==> src/rtl/seg_scan_driver_if.sv <==
// Load/ready handshake carrying one display update (nibbles plus decimal points)
// from the producer into seg_scan_driver.
interface seg_scan_driver_if #(
    parameter int NUM_DIGITS = 8
);
    logic                      load;
    logic [4*NUM_DIGITS-1:0]   data_in;
    logic [NUM_DIGITS-1:0]     dp_in;
    logic                      ready;

    modport master (
        output load,
        output data_in,
        output dp_in,
        input  ready
    );

    modport slave (
        input  load,
        input  data_in,
        input  dp_in,
        output ready
    );
endinterface

==> src/rtl/seg_scan_driver.sv <==
// Time-multiplexed common-anode seven-segment scanner with frame-aligned updates and
// leading-zero suppression; define SEGSCAN_BLINK_EN to add per-digit blinking.
module seg_scan_driver #(
    parameter int NUM_DIGITS  = 8,
    parameter int DIV_WIDTH   = 11,
    parameter int BLINK_WIDTH = 24,
    localparam int IDX_W      = (NUM_DIGITS > 1) ? $clog2(NUM_DIGITS) : 1
) (
    input  logic                  clk,
    input  logic                  rst,
    seg_scan_driver_if.slave      bus,
    input  logic                  lz_blank,
    input  logic [NUM_DIGITS-1:0] blink_mask,
    output logic [NUM_DIGITS-1:0] an,
    output logic [7:0]            seg,
    output logic [IDX_W-1:0]      idx
);

    localparam logic [IDX_W-1:0] LAST_IDX = IDX_W'(NUM_DIGITS - 1);

    logic [DIV_WIDTH-1:0]    r_div_cnt;
    logic [IDX_W-1:0]        r_idx;
    logic [4*NUM_DIGITS-1:0] r_disp_nib;
    logic [NUM_DIGITS-1:0]   r_disp_dp;
    logic [4*NUM_DIGITS-1:0] r_pend_nib;
    logic [NUM_DIGITS-1:0]   r_pend_dp;
    logic                    r_pend_v;
    logic [NUM_DIGITS-1:0]   r_an;
    logic [7:0]              r_seg;

    logic w_tick;
    logic w_wrap;
    logic w_accept;
    logic w_commit;

    assign w_tick   = &r_div_cnt;
    assign w_wrap   = w_tick && (r_idx == LAST_IDX);
    assign w_accept = bus.load && !r_pend_v;
    // Commit only as the scan wraps so a frame never shows a mix of old and new data.
    assign w_commit = w_wrap && r_pend_v;

    always_ff @(posedge clk) begin
        if (rst) begin
            r_div_cnt  <= '0;
            r_idx      <= '0;
            r_disp_nib <= '0;
            r_disp_dp  <= '0;
            r_pend_nib <= '0;
            r_pend_dp  <= '0;
            r_pend_v   <= 1'b0;
        end else begin
            r_div_cnt <= r_div_cnt + DIV_WIDTH'(1);
            if (w_tick) begin
                r_idx <= w_wrap ? '0 : r_idx + IDX_W'(1);
            end
            if (w_accept) begin
                r_pend_nib <= bus.data_in;
                r_pend_dp  <= bus.dp_in;
                r_pend_v   <= 1'b1;
            end else if (w_commit) begin
                r_disp_nib <= r_pend_nib;
                r_disp_dp  <= r_pend_dp;
                r_pend_v   <= 1'b0;
            end
        end
    end

    assign bus.ready = !r_pend_v;

    function automatic logic [6:0] f_decode(input logic [3:0] nib);
        logic [6:0] segs;
        case (nib)
            4'h0:    segs = 7'b0000001;
            4'h1:    segs = 7'b1001111;
            4'h2:    segs = 7'b0010010;
            4'h3:    segs = 7'b0000110;
            4'h4:    segs = 7'b1001100;
            4'h5:    segs = 7'b0100100;
            4'h6:    segs = 7'b0100000;
            4'h7:    segs = 7'b0001111;
            4'h8:    segs = 7'b0000000;
            4'h9:    segs = 7'b0000100;
            4'hA:    segs = 7'b0001000;
            4'hB:    segs = 7'b1100000;
            4'hC:    segs = 7'b0110001;
            4'hD:    segs = 7'b1000010;
            4'hE:    segs = 7'b0110000;
            default: segs = 7'b0111000;
        endcase
        return segs;
    endfunction

    // Per scan position views; position 0 is the leftmost, most significant nibble.
    logic [3:0] w_pos_nib   [NUM_DIGITS];
    logic       w_pos_dp    [NUM_DIGITS];
    logic       w_pos_zero  [NUM_DIGITS];
    logic       w_pos_blank [NUM_DIGITS];

    genvar gi;
    generate
        for (gi = 0; gi < NUM_DIGITS; gi++) begin : g_pos
            assign w_pos_nib[gi] = r_disp_nib[4*(NUM_DIGITS-1-gi) +: 4];
            assign w_pos_dp[gi]  = r_disp_dp[NUM_DIGITS-1-gi];

            if (gi == 0) begin : g_first
                assign w_pos_zero[gi] = (w_pos_nib[gi] == 4'h0);
            end else begin : g_rest
                assign w_pos_zero[gi] = w_pos_zero[gi-1] && (w_pos_nib[gi] == 4'h0);
            end

            if (gi == NUM_DIGITS - 1) begin : g_last
                assign w_pos_blank[gi] = 1'b0;
            end else begin : g_lead
                assign w_pos_blank[gi] = lz_blank && w_pos_zero[gi];
            end
        end
    endgenerate

    logic [3:0] w_cur_nib;
    logic       w_cur_dp;
    logic       w_cur_blank;
    logic       w_blink_off;

    assign w_cur_nib   = w_pos_nib[r_idx];
    assign w_cur_dp    = w_pos_dp[r_idx];
    assign w_cur_blank = w_pos_blank[r_idx];

`ifdef SEGSCAN_BLINK_EN
    logic [BLINK_WIDTH-1:0] r_blink_cnt;
    logic                   w_pos_bmask [NUM_DIGITS];

    always_ff @(posedge clk) begin
        if (rst) begin
            r_blink_cnt <= '0;
        end else begin
            r_blink_cnt <= r_blink_cnt + BLINK_WIDTH'(1);
        end
    end

    generate
        for (gi = 0; gi < NUM_DIGITS; gi++) begin : g_bmask
            assign w_pos_bmask[gi] = blink_mask[NUM_DIGITS-1-gi];
        end
    endgenerate

    assign w_blink_off = r_blink_cnt[BLINK_WIDTH-1] && w_pos_bmask[r_idx];
`else
    logic w_unused_blink;

    assign w_unused_blink = (^blink_mask) ^ (BLINK_WIDTH > 0);
    assign w_blink_off    = 1'b0;
`endif

    always_ff @(posedge clk) begin
        if (rst) begin
            r_an  <= '1;
            r_seg <= 8'hFF;
        end else begin
            r_an <= ~(NUM_DIGITS'(1) << r_idx);
            if (w_cur_blank || w_blink_off) begin
                r_seg <= 8'hFF;
            end else begin
                r_seg <= {f_decode(w_cur_nib), ~w_cur_dp};
            end
        end
    end

    assign an  = r_an;
    assign seg = r_seg;
    assign idx = r_idx;

endmodule

==> src/flat_wrapper.sv <==
// flat-port wrapper written by rule: the top's interface ports become plain ports
module seg_scan_driver_flat 
#(
    parameter int NUM_DIGITS  = 8,
    parameter int DIV_WIDTH   = 11,
    parameter int BLINK_WIDTH = 24,
    localparam int IDX_W      = (NUM_DIGITS > 1) ? $clog2(NUM_DIGITS) : 1
)
  (clk, rst, lz_blank, blink_mask, an, seg, idx, bus_load, bus_data_in, bus_dp_in, bus_ready);
  seg_scan_driver_if #(.NUM_DIGITS(NUM_DIGITS)) bus_i ();
  input  logic clk;
  input  logic rst;
  input  logic lz_blank;
  input  logic [NUM_DIGITS-1:0] blink_mask;
  output logic [NUM_DIGITS-1:0] an;
  output logic [7:0] seg;
  output logic [IDX_W-1:0] idx;
  input wire logic [$bits(bus_i.load)-1:0] bus_load;
  input wire logic [$bits(bus_i.data_in)-1:0] bus_data_in;
  input wire logic [$bits(bus_i.dp_in)-1:0] bus_dp_in;
  output wire logic [$bits(bus_i.ready)-1:0] bus_ready;
  assign bus_i.load = bus_load;
  assign bus_i.data_in = bus_data_in;
  assign bus_i.dp_in = bus_dp_in;
  assign bus_ready = bus_i.ready;
  seg_scan_driver #(.NUM_DIGITS(NUM_DIGITS), .DIV_WIDTH(DIV_WIDTH), .BLINK_WIDTH(BLINK_WIDTH)) u_core (.clk(clk), .rst(rst), .bus(bus_i), .lz_blank(lz_blank), .blink_mask(blink_mask), .an(an), .seg(seg), .idx(idx));
endmodule
==> config.mk <==
export PLATFORM = asap7
export DESIGN_NAME = seg_scan_driver_flat
export DESIGN_NICKNAME = d
export VERILOG_FILES = /design/src/rtl/seg_scan_driver_if.sv /design/src/rtl/seg_scan_driver.sv /design/src/flat_wrapper.sv
export SDC_FILE = /design/constraint.sdc
export NUM_CORES = 1
export LEC_CHECK = 0
export BUFFER_PORTS_ARGS = -buffer_cell BUFx2_ASAP7_75t_R
export CAP_MARGIN = 5
export CORE_ASPECT_RATIO = 0.8
export CORE_UTILIZATION = 55
export CORNER = TC
export CTS_BUF_LIST = BUFx8_ASAP7_75t_R
export DETAILED_ROUTE_END_ITERATION = 8
export PLACE_DENSITY = 0.83
export SYNTH_ARGS = -nofsm -noshare
export SYNTH_HDL_FRONTEND = slang
export SYNTH_SLANG_ARGS = --single-unit
==> constraint.sdc <==
# times in ps, capacitances in fF
create_clock -name clk -period 420 [get_ports clk]
set_clock_uncertainty 15 [all_clocks]
set_input_delay 84 -clock clk [delete_from_list [all_inputs] [get_ports clk]]
set_output_delay 84 -clock clk [all_outputs]
set_load 10 [all_outputs]
==> impl_results.md, run 1 <==
* Share of cells above drive strength 1 at 39.1%
* Slew headroom at 60.3%
* Max_cap viols at 0
* Hold_sp: bus_data_in[15]
* Post-synthesis compound-gate area fraction at 23.6%
* Die Width at 14.7 um
* Largest stage delay, worst path at 65 ps
* CTS tree: done
* Worst r2r src: u_core.r_div_cnt[3]$_SDFF_PP0_
* Worst Tran Pin Value at 127 ps
* Fin crit share at 95.2%
* Vias per cell at 6.99
* Syn_nets at 579
* Outcome: finished, final reports clean
* Post-CTS Setup Inserts at 0
* Synth-to-Final Area Change at 10.2%
* Pin count of the biggest net entering global routing at 57
* Initial DRC Count at 184
* Post-DP HPWL at 880 um
* Final setup viols at 0
* Synthesis-stage register bit count at 111
* Drt pass-1 iters at 4
* Mapped cell area at 71.4 um^2
* Clock-pin slew on the worst setup and hold paths at 21 ps
* Seq. cell area at 32.4 um^2
* Multi-input gate area at 33.0 um^2
* # resized after CTS at 0
* Total power at 0.579 mW
* Sink Count at 111
* Final #Nets at 630
* # DRC at 0
* Async set-or-reset flop fraction in the synthesized netlist at 0%
* Post-synthesis adder-cell area fraction at 0.184%
* Main combinational cell family by area after synthesis: compound AO/OA/AOI/OAI gates
* Die Footprint at 180 um^2
* I/O pin count at 72
* Register area share after synthesis at 45.4%
* Initial Util at 56.3%
* CTS Root Cell: BUFx8
* R2R setup slack at 20 ps
* Worst hold path depth at 2
* Pwr dens at 7370 nW/um^2
* Critical setup path kind: flip-flop to flip-flop
* Synth Flop Type: DFFHQNx1
* TritonCTS buffer count at 9
* Final Hold Violating Endpoints at 0
* Mean post-synth cell area at 0.135 um^2
* CP Launch Type: flip-flop
* M3 GRT Util at 15.5%
* Pleak at 75.4 nW
* Routed WL per cell at 1.80 um
* Slew Limit Fails at 0
* Nature of the critical path endpoint: flip-flop
* Pre-CTS setup slack at 18.7 ps
* CORE AREA at 127 um^2
* Diodes inserted at 0
* IO buf count at 63
* PnR worst setup slack at 20.1 ps
* FILL cells at 624
* Hold/Removal Path Class: input pin to flip-flop
* Beginning of the critical path: u_core.r_div_cnt[3]$_SDFF_PP0_
* Hold path endpoint: u_core.r_pend_nib[15]$_SDFFE_PP0P_
* CP max stage cell: OR5x1
* Setup TNS at 0 ps
* Post-synthesis xor/xnor area fraction at 1.35%
* Bufs on Longest Clock Path at 2
* Vias in the first global route at 4306
* Grt M2 use at 19.4%
* Die Height at 12.2 um
* RSZ-0062 raised after global routing: no
* Via count at 4591
* First-pass GRT wire length at 1970 um
* Maximum clock frequency at 2500 MHz
* Worst EP required at 448 ps
* Peak supply drop at 0.00202 V
* Final global-route overflow total at 0
* R2R depth at 7
* M4 GRT Util at 4.38%
* CP max FO at 13
* Busiest grt layer: M2
* Hold_buf cts at 0
* Minimum clock period at 400 ps
* Post-DRT Antenna Nets at 0
* WL final at 1180 um
* Simple-Gate Fraction of Synth Area at 21.1%
* Most used cell, CP: OR5x1
* Critical-path cell list: OR5x1, OR3x1, OR5x1, OR2x2, BUFx3, NAND2x1, OA211x2
* Global-route usage over all layers at 8.36%
* Synth cell types at 33
* RR Endpoint: u_core.r_disp_dp[0]$_SDFFE_PP0P_
* Syn Inst Count at 527
* YS warnings at 1
* Row count at 37
* Critical Path AT at 428 ps
* Clock Latency Late Sink at 57 ps
* # H-tree levels at 3
* Routability cong. at 0.533
-- worst max-delay path, delay by kind of cell (launching register included) --
kind / cells / cell delay [ps]
AO/OA/AOI/OAI: 1 / 28
buffers and inverters: 1 / 40
flip-flops: 1 / 63
AND/OR/NAND/NOR: 5 / 238
-- report_power, final --
part	internal, mW	switching, mW	leakage, nW	total [mW]
combinational	0.0236	0.0240	47.8	0.0477
clock	0.0946	0.105	3.09	0.200
sequential	0.324	0.00797	24.6	0.332
-- per-layer routing --
layer  up-vias  wire [um]
M1        1908          -
M2        2429        479
M3         216        546
M4          38        131
M5           0         27
M6           0          0
M7           -          0
-- layout by cell type, fill, tap and decap left out --
| cell type | synthesis | routed |
|---|---|---|
| DFFHQNx1 | 111 | 111 |
| NAND2x1 | 91 | 91 |
| OA211x2 | 90 | 90 |
| INVx1 | 62 | 63 |
| BUFx2 | 29 | 63 |
| AND2x2 | 27 | 27 |
| AO21x1 | 15 | 15 |
| OR3x1 | 13 | 13 |
| AND3x1 | 11 | 11 |
| BUFx8 | 0 | 11 |
| BUFx3 | 4 | 10 |
| OAI21x1 | 9 | 9 |
| OR2x2 | 7 | 7 |
| AND4x1 | 7 | 7 |
| AO221x1 | 6 | 6 |
| AOI22x1 | 5 | 5 |
| OR4x1 | 5 | 5 |
| NOR2x1 | 4 | 4 |
| XOR2x2 | 4 | 4 |
| BUFx6f | 2 | 4 |
| AOI211x1 | 3 | 3 |
| AOI21x1 | 3 | 3 |
| OA21x2 | 3 | 3 |
| OR5x1 | 2 | 2 |
| XNOR2x2 | 2 | 2 |
| AO22x1 | 2 | 2 |
| AND5x1 | 2 | 2 |
| INVx6 | 0 | 2 |
| INVx2 | 0 | 1 |
| AOI221x1 | 1 | 1 |
| AO31x2 | 1 | 1 |
| OAI22x1 | 1 | 1 |
| MAJx2 | 1 | 1 |
| AO32x1 | 1 | 1 |
| AO211x2 | 1 | 1 |
| INVx4 | 0 | 1 |
-- sequential cells by signal (all words and copies together), names as in the netlist --
register,cells
u_core.idx,3
u_core.r_disp_nib,32
u_core.r_disp_dp,8
u_core.an,8
u_core.r_div_cnt,11
u_core.r_pend_dp,8
u_core.seg,8
u_core.r_pend_v,1
u_core.r_pend_nib,32
-- cell usage after synthesis (all sizes together) (2+ instances only) --
cell | count | area [um^2]
AND2 | 27 | 2.36
AND3 | 11 | 0.962
AND4 | 7 | 0.714
AND5 | 2 | 0.233
AO21 | 15 | 1.31
AO22 | 2 | 0.262
AO221 | 6 | 0.875
AOI21 | 3 | 0.350
AOI211 | 3 | 0.525
AOI22 | 5 | 0.729
BUF | 37 | 3.28
DFFHQN | 111 | 32.4
INV | 62 | 2.71
NAND2 | 91 | 7.96
NOR2 | 4 | 0.350
OA21 | 3 | 0.306
OA211 | 90 | 10.5
OAI21 | 9 | 1.05
OR2 | 7 | 0.612
OR3 | 13 | 1.14
OR4 | 5 | 0.510
OR5 | 2 | 0.233
XNOR2 | 2 | 0.321
XOR2 | 4 | 0.642
-- cell type report --
type	instances	share of cell area (%)
Tap cell	74	2.74
Inverter	62	3.47
Clock buffer	11	2.45
Timing Repair Buffer	77	7.69
Multi-Input combinational cell	317	42.0
Clock inverter	5	0.519
Sequential cell	111	41.2
-- worst max-delay path by stage --
stage / end / slack (ps)
finish: u_core.r_disp_dp[0]$_SDFFE_PP0P_ / 20
CTS: u_core.r_disp_dp[2]$_SDFFE_PP0P_ / 21
detailed placement: u_core.r_disp_nib[15]$_SDFFE_PP0P_ / 19
global route: u_core.r_disp_nib[25]$_SDFFE_PP0P_ / 10
floorplan: u_core.r_disp_dp[3]$_SDFFE_PP0P_ / 45
global placement: u_core.r_disp_dp[3]$_SDFFE_PP0P_ / 25
-- cells by family after synthesis --
family	after synthesis
buffers and inverters	99
and+or+nand+nor	169
AOI/OAI and AO/OA	141
xor gates and xnor gates	6
adders and majority gates	1
DFF	111
-- per-stage QoR --
step	instance area, um^2	cells	utilization, %	hold WS, ps
CTS	78.6	657	62.0	41.6
global placement	76.3	641	60.2	50.3
floorplan	71.4	527	-	48.2
finish	78.6	657	62.0	41.6
detailed placement	76.3	641	60.2	50.6
global route	78.6	657	62.0	37.7
No activity file was read; power rests on OpenSTA's default activity.
==> run 2: changes to the inputs <==
--- a/config.mk
+++ b/config.mk
@@ -7,12 +7,14 @@
 export LEC_CHECK = 0
 export BUFFER_PORTS_ARGS = -buffer_cell BUFx2_ASAP7_75t_R
 export CAP_MARGIN = 5
+export CELL_PAD_IN_SITES_DETAIL_PLACEMENT = 0
+export CELL_PAD_IN_SITES_GLOBAL_PLACEMENT = 2
 export CORE_ASPECT_RATIO = 0.8
-export CORE_UTILIZATION = 55
+export CORE_UTILIZATION = 40
 export CORNER = TC
 export CTS_BUF_LIST = BUFx8_ASAP7_75t_R
 export DETAILED_ROUTE_END_ITERATION = 8
-export PLACE_DENSITY = 0.83
+export PLACE_DENSITY = 0.89
 export SYNTH_ARGS = -nofsm -noshare
 export SYNTH_HDL_FRONTEND = slang
 export SYNTH_SLANG_ARGS = --single-unit
==> run 2 against run 1 <==
Net effect: first-iteration DRC count is 20% lower; clock power is 8% lower; worst hold slack better by 0.20 ps; cell area is 0.15% lower; global-route usage is 1.8 points lower; largest cell class unchanged; die area is 32% higher; wire length is 4.9% higher; combinational power is 2% lower; flip-flop and latch count stayed put; via count is 3.6% lower; maximum frequency is 0.17% lower.
==> impl_results.md, run 2 (synthesis gave the netlist of run 1 again) <==
* Pin count of the biggest net entering global routing at 58 (was 57)
* Post-DP HPWL at 893 um (was 880 um)
* # DRC at 0 (unchanged)
* Slew Limit Fails at 0 (unchanged)
* Drt pass-1 iters at 4 (unchanged)
* Beginning of the critical path: u_core.r_div_cnt[3]$_SDFF_PP0_ (unchanged)
* Minimum clock period at 401 ps (was 400 ps)
* Final global-route overflow total at 0 (unchanged)
* RR Endpoint: u_core.r_disp_nib[21]$_SDFFE_PP0P_ (was u_core.r_disp_dp[0]$_SDFFE_PP0P_)
* Initial DRC Count at 147 (was 184)
* Pwr dens at 7170 nW/um^2 (was 7370 nW/um^2)
* Net switching power figure at 0.136 mW (was 0.137 mW)
* Fin cells at 665 (was 657)
* Critical setup path kind: flip-flop to flip-flop (unchanged)
* CP Launch Type: flip-flop (unchanged)
* CTS tree: done (unchanged)
* Routability cong. at 0.555 (was 0.533)
* R2R depth at 7 (unchanged)
* Via count at 4427 (was 4591)
* # H-tree levels at 3 (unchanged)
* Setup TNS at 0 ps (unchanged)
* Vias in the first global route at 4238 (was 4306)
* Peak supply drop at 0.00250 V (was 0.00202 V)
* Die Height at 13.9 um (was 12.2 um)
* Post-CTS Setup Inserts at 0 (unchanged)
* Commonest non-fill, non-tap cells in the layout: DFFHQNx1, NAND2x1, OA211x2 (unchanged)
* Maximum clock frequency at 2500 MHz (about the same)
* Max_cap viols at 0 (unchanged)
* Sink Count at 111 (unchanged)
* CTS Root Cell: BUFx8 (unchanged)
* Synth-to-Final Area Change at 10.0% (was 10.2%)
* Initial Util at 41.2% (was 56.3%)
* Final setup viols at 0 (unchanged)
* Share of cells above drive strength 1 at 38.7% (was 39.1%)
* Global-route usage over all layers at 6.53% (was 8.36%)
* Clock power frac at 32.7% (was 34.5%)
* Worst hold path depth at 2 (unchanged)
* Comb pwr share at 8.3% (was 8.2%)
* Nature of the critical path endpoint: flip-flop (unchanged)
* Die Width at 16.9 um (was 14.7 um)
* Hold_buf cts at 0 (unchanged)
* Diodes inserted at 0 (unchanged)
* Clock Latency Late Sink at 57 ps (about the same)
* CORE AREA at 173 um^2 (was 127 um^2)
* Clock-pin slew on the worst setup and hold paths at 21 ps (about the same)
* Post-DRT Antenna Nets at 0 (unchanged)
* RSZ-0062 raised after global routing: no (unchanged)
* Pleak at 74.0 nW (was 75.4 nW)
* Worst r2r src: u_core.r_div_cnt[3]$_SDFF_PP0_ (unchanged)
* Placed Instances at 650 (was 641)
* I/O pin count at 72 (unchanged)
* First-pass GRT wire length at 2020 um (was 1970 um)
* Slew headroom at 43.8% (was 60.3%)
* Largest regs: u_core.r_disp_nib: 32 flops, u_core.r_pend_nib: 32 flops, u_core.r_div_cnt: 11 flops (unchanged)
* Final Hold Violating Endpoints at 0 (unchanged)
* Worst Tran Pin Value at 180 ps (was 127 ps)
* Routed WL per cell at 1.87 um (was 1.80 um)
* TritonCTS buffer count at 9 (unchanged)
* Hold_sp: bus_data_in[9] (was bus_data_in[15])
* Hold/Removal Path Class: input pin to flip-flop (unchanged)
* Die Footprint at 236 um^2 (was 180 um^2)
* Total power at 0.563 mW (was 0.579 mW)
* Row count at 43 (was 37)
* Worst EP required at 448 ps (about the same)
* Sequential power share at 59.0% (was 57.3%)
* Final #Nets at 627 (was 630)
* Most common cell after layout, fill and taps aside: DFFHQNx1 (unchanged)
* Bufs on Longest Clock Path at 2 (unchanged)
* Net Sw Frac at 24.2% (was 23.7%)
* Fin crit share at 95.4% (was 95.2%)
* WL final at 1240 um (was 1180 um)
* Outcome: finished, final reports clean (unchanged)
* Vias per cell at 6.66 (was 6.99)
* IO buf count at 63 (unchanged)
* CP max FO at 27 (was 13)
* Critical Path AT at 429 ps (was 428 ps)
* R2R setup slack at 19 ps (was 20 ps)
* Hold path endpoint: u_core.r_pend_nib[9]$_SDFFE_PP0P_ (was u_core.r_pend_nib[15]$_SDFFE_PP0P_)
* # resized after CTS at 0 (unchanged)
* P_int at 0.427 mW (was 0.442 mW)
## run 2: metrics by stage
stage / setup slack [ps] / area [um^2] / util [%] / hold slack, ps
2_1_floorplan: 44.8 / 71.4 / - / 48.2
3_3_place_gp: 16.5 / 76.3 / 44.1 / 50.6
6_report: 19.5 / 78.5 / 45.4 / 41.8
3_5_place_dp: 13.4 / 76.3 / 44.1 / 51.9
5_1_grt: 6.96 / 78.5 / 45.4 / 38.9
4_1_cts: 12.6 / 78.5 / 45.4 / 41.1
## run 2: layout make-up
| cell class | instances | area [um^2] |
|---|---|---|
| Timing Repair Buffer | 74 | 5.67 |
| Fill cell | 904 | 94.5 |
| Multi-Input combinational cell | 317 | 33.0 |
| Inverter | 62 | 2.73 |
| Tap cell | 86 | 2.51 |
| Clock inverter | 6 | 0.671 |
| Sequential cell | 111 | 32.4 |
| Clock buffer | 9 | 1.57 |
## run 2: how the worst max path moves through the flow
stage / end / slack (ps)
floorplan: u_core.r_disp_dp[3]$_SDFFE_PP0P_ / 45
global placement: u_core.r_disp_nib[29]$_SDFFE_PP0P_ / 17
detailed placement: u_core.r_disp_nib[26]$_SDFFE_PP0P_ / 13
CTS: u_core.r_disp_nib[26]$_SDFFE_PP0P_ / 13
global route: u_core.r_disp_nib[26]$_SDFFE_PP0P_ / 7
finish: u_core.r_disp_nib[21]$_SDFFE_PP0P_ / 19
## run 2: per-layer routing
layer	vias up	wire length, um	track usage (%)
M1	1901	-	-
M2	2316	585	16.3
M3	168	530	11.2
M4	40	94	2.76
M5	2	31	2.01
M6	0	0	0
M7	-	0	0
## run 2: critical path, stage by stage, from the launching register on
cell	delay (ps)
DFFHQNx1	64
OR5x1	65
OR3x1	46
OR5x1	64
OR2x2	35
BUFx3	42
NAND2x1	20
OA211x2	29
## run 2: power groups by stage
| stage | clock network [mW] | registers (mW) | logic [mW] |
|---|---|---|---|
| 2_1_floorplan | 0 | 0.344 | 0.0361 |
| 6_report | 0.184 | 0.332 | 0.0469 |
| 3_5_place_dp | 0 | 0.344 | 0.0470 |
| 4_1_cts | 0.187 | 0.332 | 0.0471 |
| 5_1_grt | 0.196 | 0.332 | 0.0497 |
| 3_3_place_gp | 0 | 0.344 | 0.0466 |
==> run 3: changes to the inputs <==
--- a/config.mk
+++ b/config.mk
@@ -5,7 +5,7 @@
 export SDC_FILE = /design/constraint.sdc
 export NUM_CORES = 1
 export LEC_CHECK = 0
-export BUFFER_PORTS_ARGS = -buffer_cell BUFx2_ASAP7_75t_R
+export BUFFER_PORTS_ARGS = -buffer_cell BUFx4_ASAP7_75t_R
 export CAP_MARGIN = 5
 export CELL_PAD_IN_SITES_DETAIL_PLACEMENT = 0
 export CELL_PAD_IN_SITES_GLOBAL_PLACEMENT = 2
==> run 3 against run 2 <==
Net effect: non-clock buffer count is 2 higher; wire length shrank 0.72%; utilization is 1.1 points higher; largest cell class unchanged.
==> impl_results.md, run 3 (synthesis gave the netlist of run 1 again) <==
* CP Launch Type: flip-flop (unchanged)
* Commonest non-fill, non-tap cells in the layout: DFFHQNx1, NAND2x1, OA211x2 (unchanged)
* Final Hold Violating Endpoints at 0 (unchanged)
* CORE AREA at 173 um^2 (unchanged)
* Routability cong. at 0.547 (was 0.555)
* Outcome: finished, final reports clean (unchanged)
* Hold/Removal Path Class: input pin to flip-flop (unchanged)
* FILL cells at 862 (was 904)
* Maximum clock frequency at 2580 MHz (was 2500 MHz)
* # resized after CTS at 0 (unchanged)
* Global-route usage over all layers at 6.51% (was 6.53%)
* Critical-path cell list: OR5x1, OR3x1, OR5x1, BUFx3, NOR2x1, BUFx3, NAND2x1, OA211x2 (was OR5x1, OR3x1, OR5x1, OR2x2, BUFx3, NAND2x1, OA211x2)
* Buf/Inv on CP at 2 (was 1)
* Critical Path AT at 422 ps (was 429 ps)
* Peak supply drop at 0.00251 V (was 0.00250 V)
* Via count at 4624 (was 4427)
* Post-DRT Antenna Nets at 0 (unchanged)
* TritonCTS buffer count at 9 (unchanged)
* Post-CTS Setup Inserts at 0 (unchanged)
* CP max FO at 20 (was 27)
* WL final at 1230 um (was 1240 um)
* Most common cell after layout, fill and taps aside: DFFHQNx1 (unchanged)
* Slew headroom at 41.3% (was 43.8%)
* Final global-route overflow total at 0 (unchanged)
* Worst Tran Pin Value at 188 ps (was 180 ps)
* Final setup viols at 0 (unchanged)
* RSZ-0062 raised after global routing: no (unchanged)
* Clock Latency Late Sink at 57 ps (about the same)
* Final design utilization at 46.5% (was 45.4%)
* Grt M2 use at 15.9% (was 16.3%)
* Initial Util at 41.2% (unchanged)
* Pin count of the biggest net entering global routing at 61 (was 58)
* Die Footprint at 236 um^2 (unchanged)
* Drt pass-1 iters at 4 (unchanged)
* Die Height at 13.9 um (unchanged)
* Largest stage delay, worst path at 66 ps (was 65 ps)
* Synth-to-Final Area Change at 12.7% (was 10.0%)
* Critical setup path kind: flip-flop to flip-flop (unchanged)
* Pwr dens at 7050 nW/um^2 (was 7170 nW/um^2)
* M3 GRT Util at 11.4% (was 11.2%)
* Hold slack at 49.7 ps (was 41.8 ps)
* Row count at 43 (unchanged)
* Largest regs: u_core.r_disp_nib: 32 flops, u_core.r_pend_nib: 32 flops, u_core.r_div_cnt: 11 flops (unchanged)
* Final #Nets at 629 (was 627)
* Nature of the critical path endpoint: flip-flop (unchanged)
* Share of cells above drive strength 1 at 39.1% (was 38.7%)
* Minimum clock period at 387 ps (was 401 ps)
* Sink Count at 111 (unchanged)
* Pleak at 78.8 nW (was 74.0 nW)
* Busiest grt layer: M2 (unchanged)
* Total power at 0.567 mW (was 0.563 mW)
* Crit path max-delay family: simple AND/OR/NAND/NOR gates (unchanged)
* # DRC at 0 (unchanged)
* M4 GRT Util at 2.91% (was 2.76%)
* Post-DP HPWL at 905 um (was 893 um)
* Worst EP required at 455 ps (was 448 ps)
* Vias per cell at 6.94 (was 6.66)
* CTS Root Cell: BUFx8 (unchanged)
* Fin crit share at 92.1% (was 95.4%)
* Max_cap viols at 0 (unchanged)
* First-pass GRT wire length at 2020 um (about the same)
* Hold_buf cts at 0 (unchanged)
* Initial DRC Count at 194 (was 147)
* Bufs on Longest Clock Path at 2 (unchanged)
* I/O pin count at 72 (unchanged)
* Setup TNS at 0 ps (unchanged)
* # H-tree levels at 3 (unchanged)
* CTS tree: done (unchanged)
* Routed WL per cell at 1.85 um (was 1.87 um)
* IO buf count at 63 (unchanged)
* Slew Limit Fails at 0 (unchanged)
* Clock-pin slew on the worst setup and hold paths at 21 ps (about the same)
* Vias in the first global route at 4336 (was 4238)
* CP max stage cell: DFFHQNx1 (was OR5x1)
* Diodes inserted at 0 (unchanged)
* Die Width at 16.9 um (unchanged)
run 3: changes by cell type in the layout (fill, tap and decap cells not counted), sizes merged:
cell	change
BUF	+2
CKINVDC	-1
run 3: layout make-up:
cell class,instances,area (um^2),area share [%]
inverters,62,2.73,3.39
multi-input cells,317,33.0,41.0
well taps,86,2.51,3.12
clock buffers,9,1.57,1.96
repair buffers,76,7.80,9.70
flip-flops and latches,111,32.4,40.2
clock inverters,5,0.437,0.544
run 3: worst reg2reg max path, delay by kind of cell, from the launching register on:
kind	cells	stage delay, ps
AOI/OAI and AO/OA	1	38
DFF	1	66
and+or+nand+nor	5	194
buffers and inverters	2	68
run 3: worst paths after layout:
path / start / end / slack [ps] / cells after the start
worst max-delay path: u_core.r_div_cnt[1]$_SDFF_PP0_ / u_core.r_disp_nib[7]$_SDFFE_PP0P_ / 33 / 8
worst max register to register: u_core.r_div_cnt[1]$_SDFF_PP0_ / u_core.r_disp_nib[7]$_SDFFE_PP0P_ / 33 / 8
worst min register to register: u_core.r_div_cnt[4]$_SDFF_PP0_ / u_core.r_div_cnt[4]$_SDFF_PP0_ / 52 / 2
worst min-delay path: bus_data_in[23] / u_core.r_pend_nib[23]$_SDFFE_PP0P_ / 50 / 2
run 3: layer usage:
| layer | vias to the layer above | share of wire (%) | routed length (um) |
|---|---|---|---|
| M1 | 1904 | - | - |
| M5 | 0 | 2.8 | 35 |
| M4 | 39 | 9.2 | 113 |
| M6 | 0 | 0 | 0 |
| M3 | 189 | 44 | 540 |
| M2 | 2492 | 44 | 543 |
| M7 | - | 0 | 0 |
run 3: per-stage QoR:
step	area [um^2]	setup slack [ps]	instances
after floorplan	71.4	44.8	527
after global placement	78.4	37.2	652
after detailed placement	78.4	33.5	652
after CTS	80.4	32.0	666
after global routing	80.4	16.5	666
final	80.4	33.0	666
run 3: power breakdown:
part	switching, mW	total (mW)	internal [mW]
clock network	0.104	0.183	0.0792
registers	0.00816	0.332	0.324
logic	0.0237	0.0518	0.0281
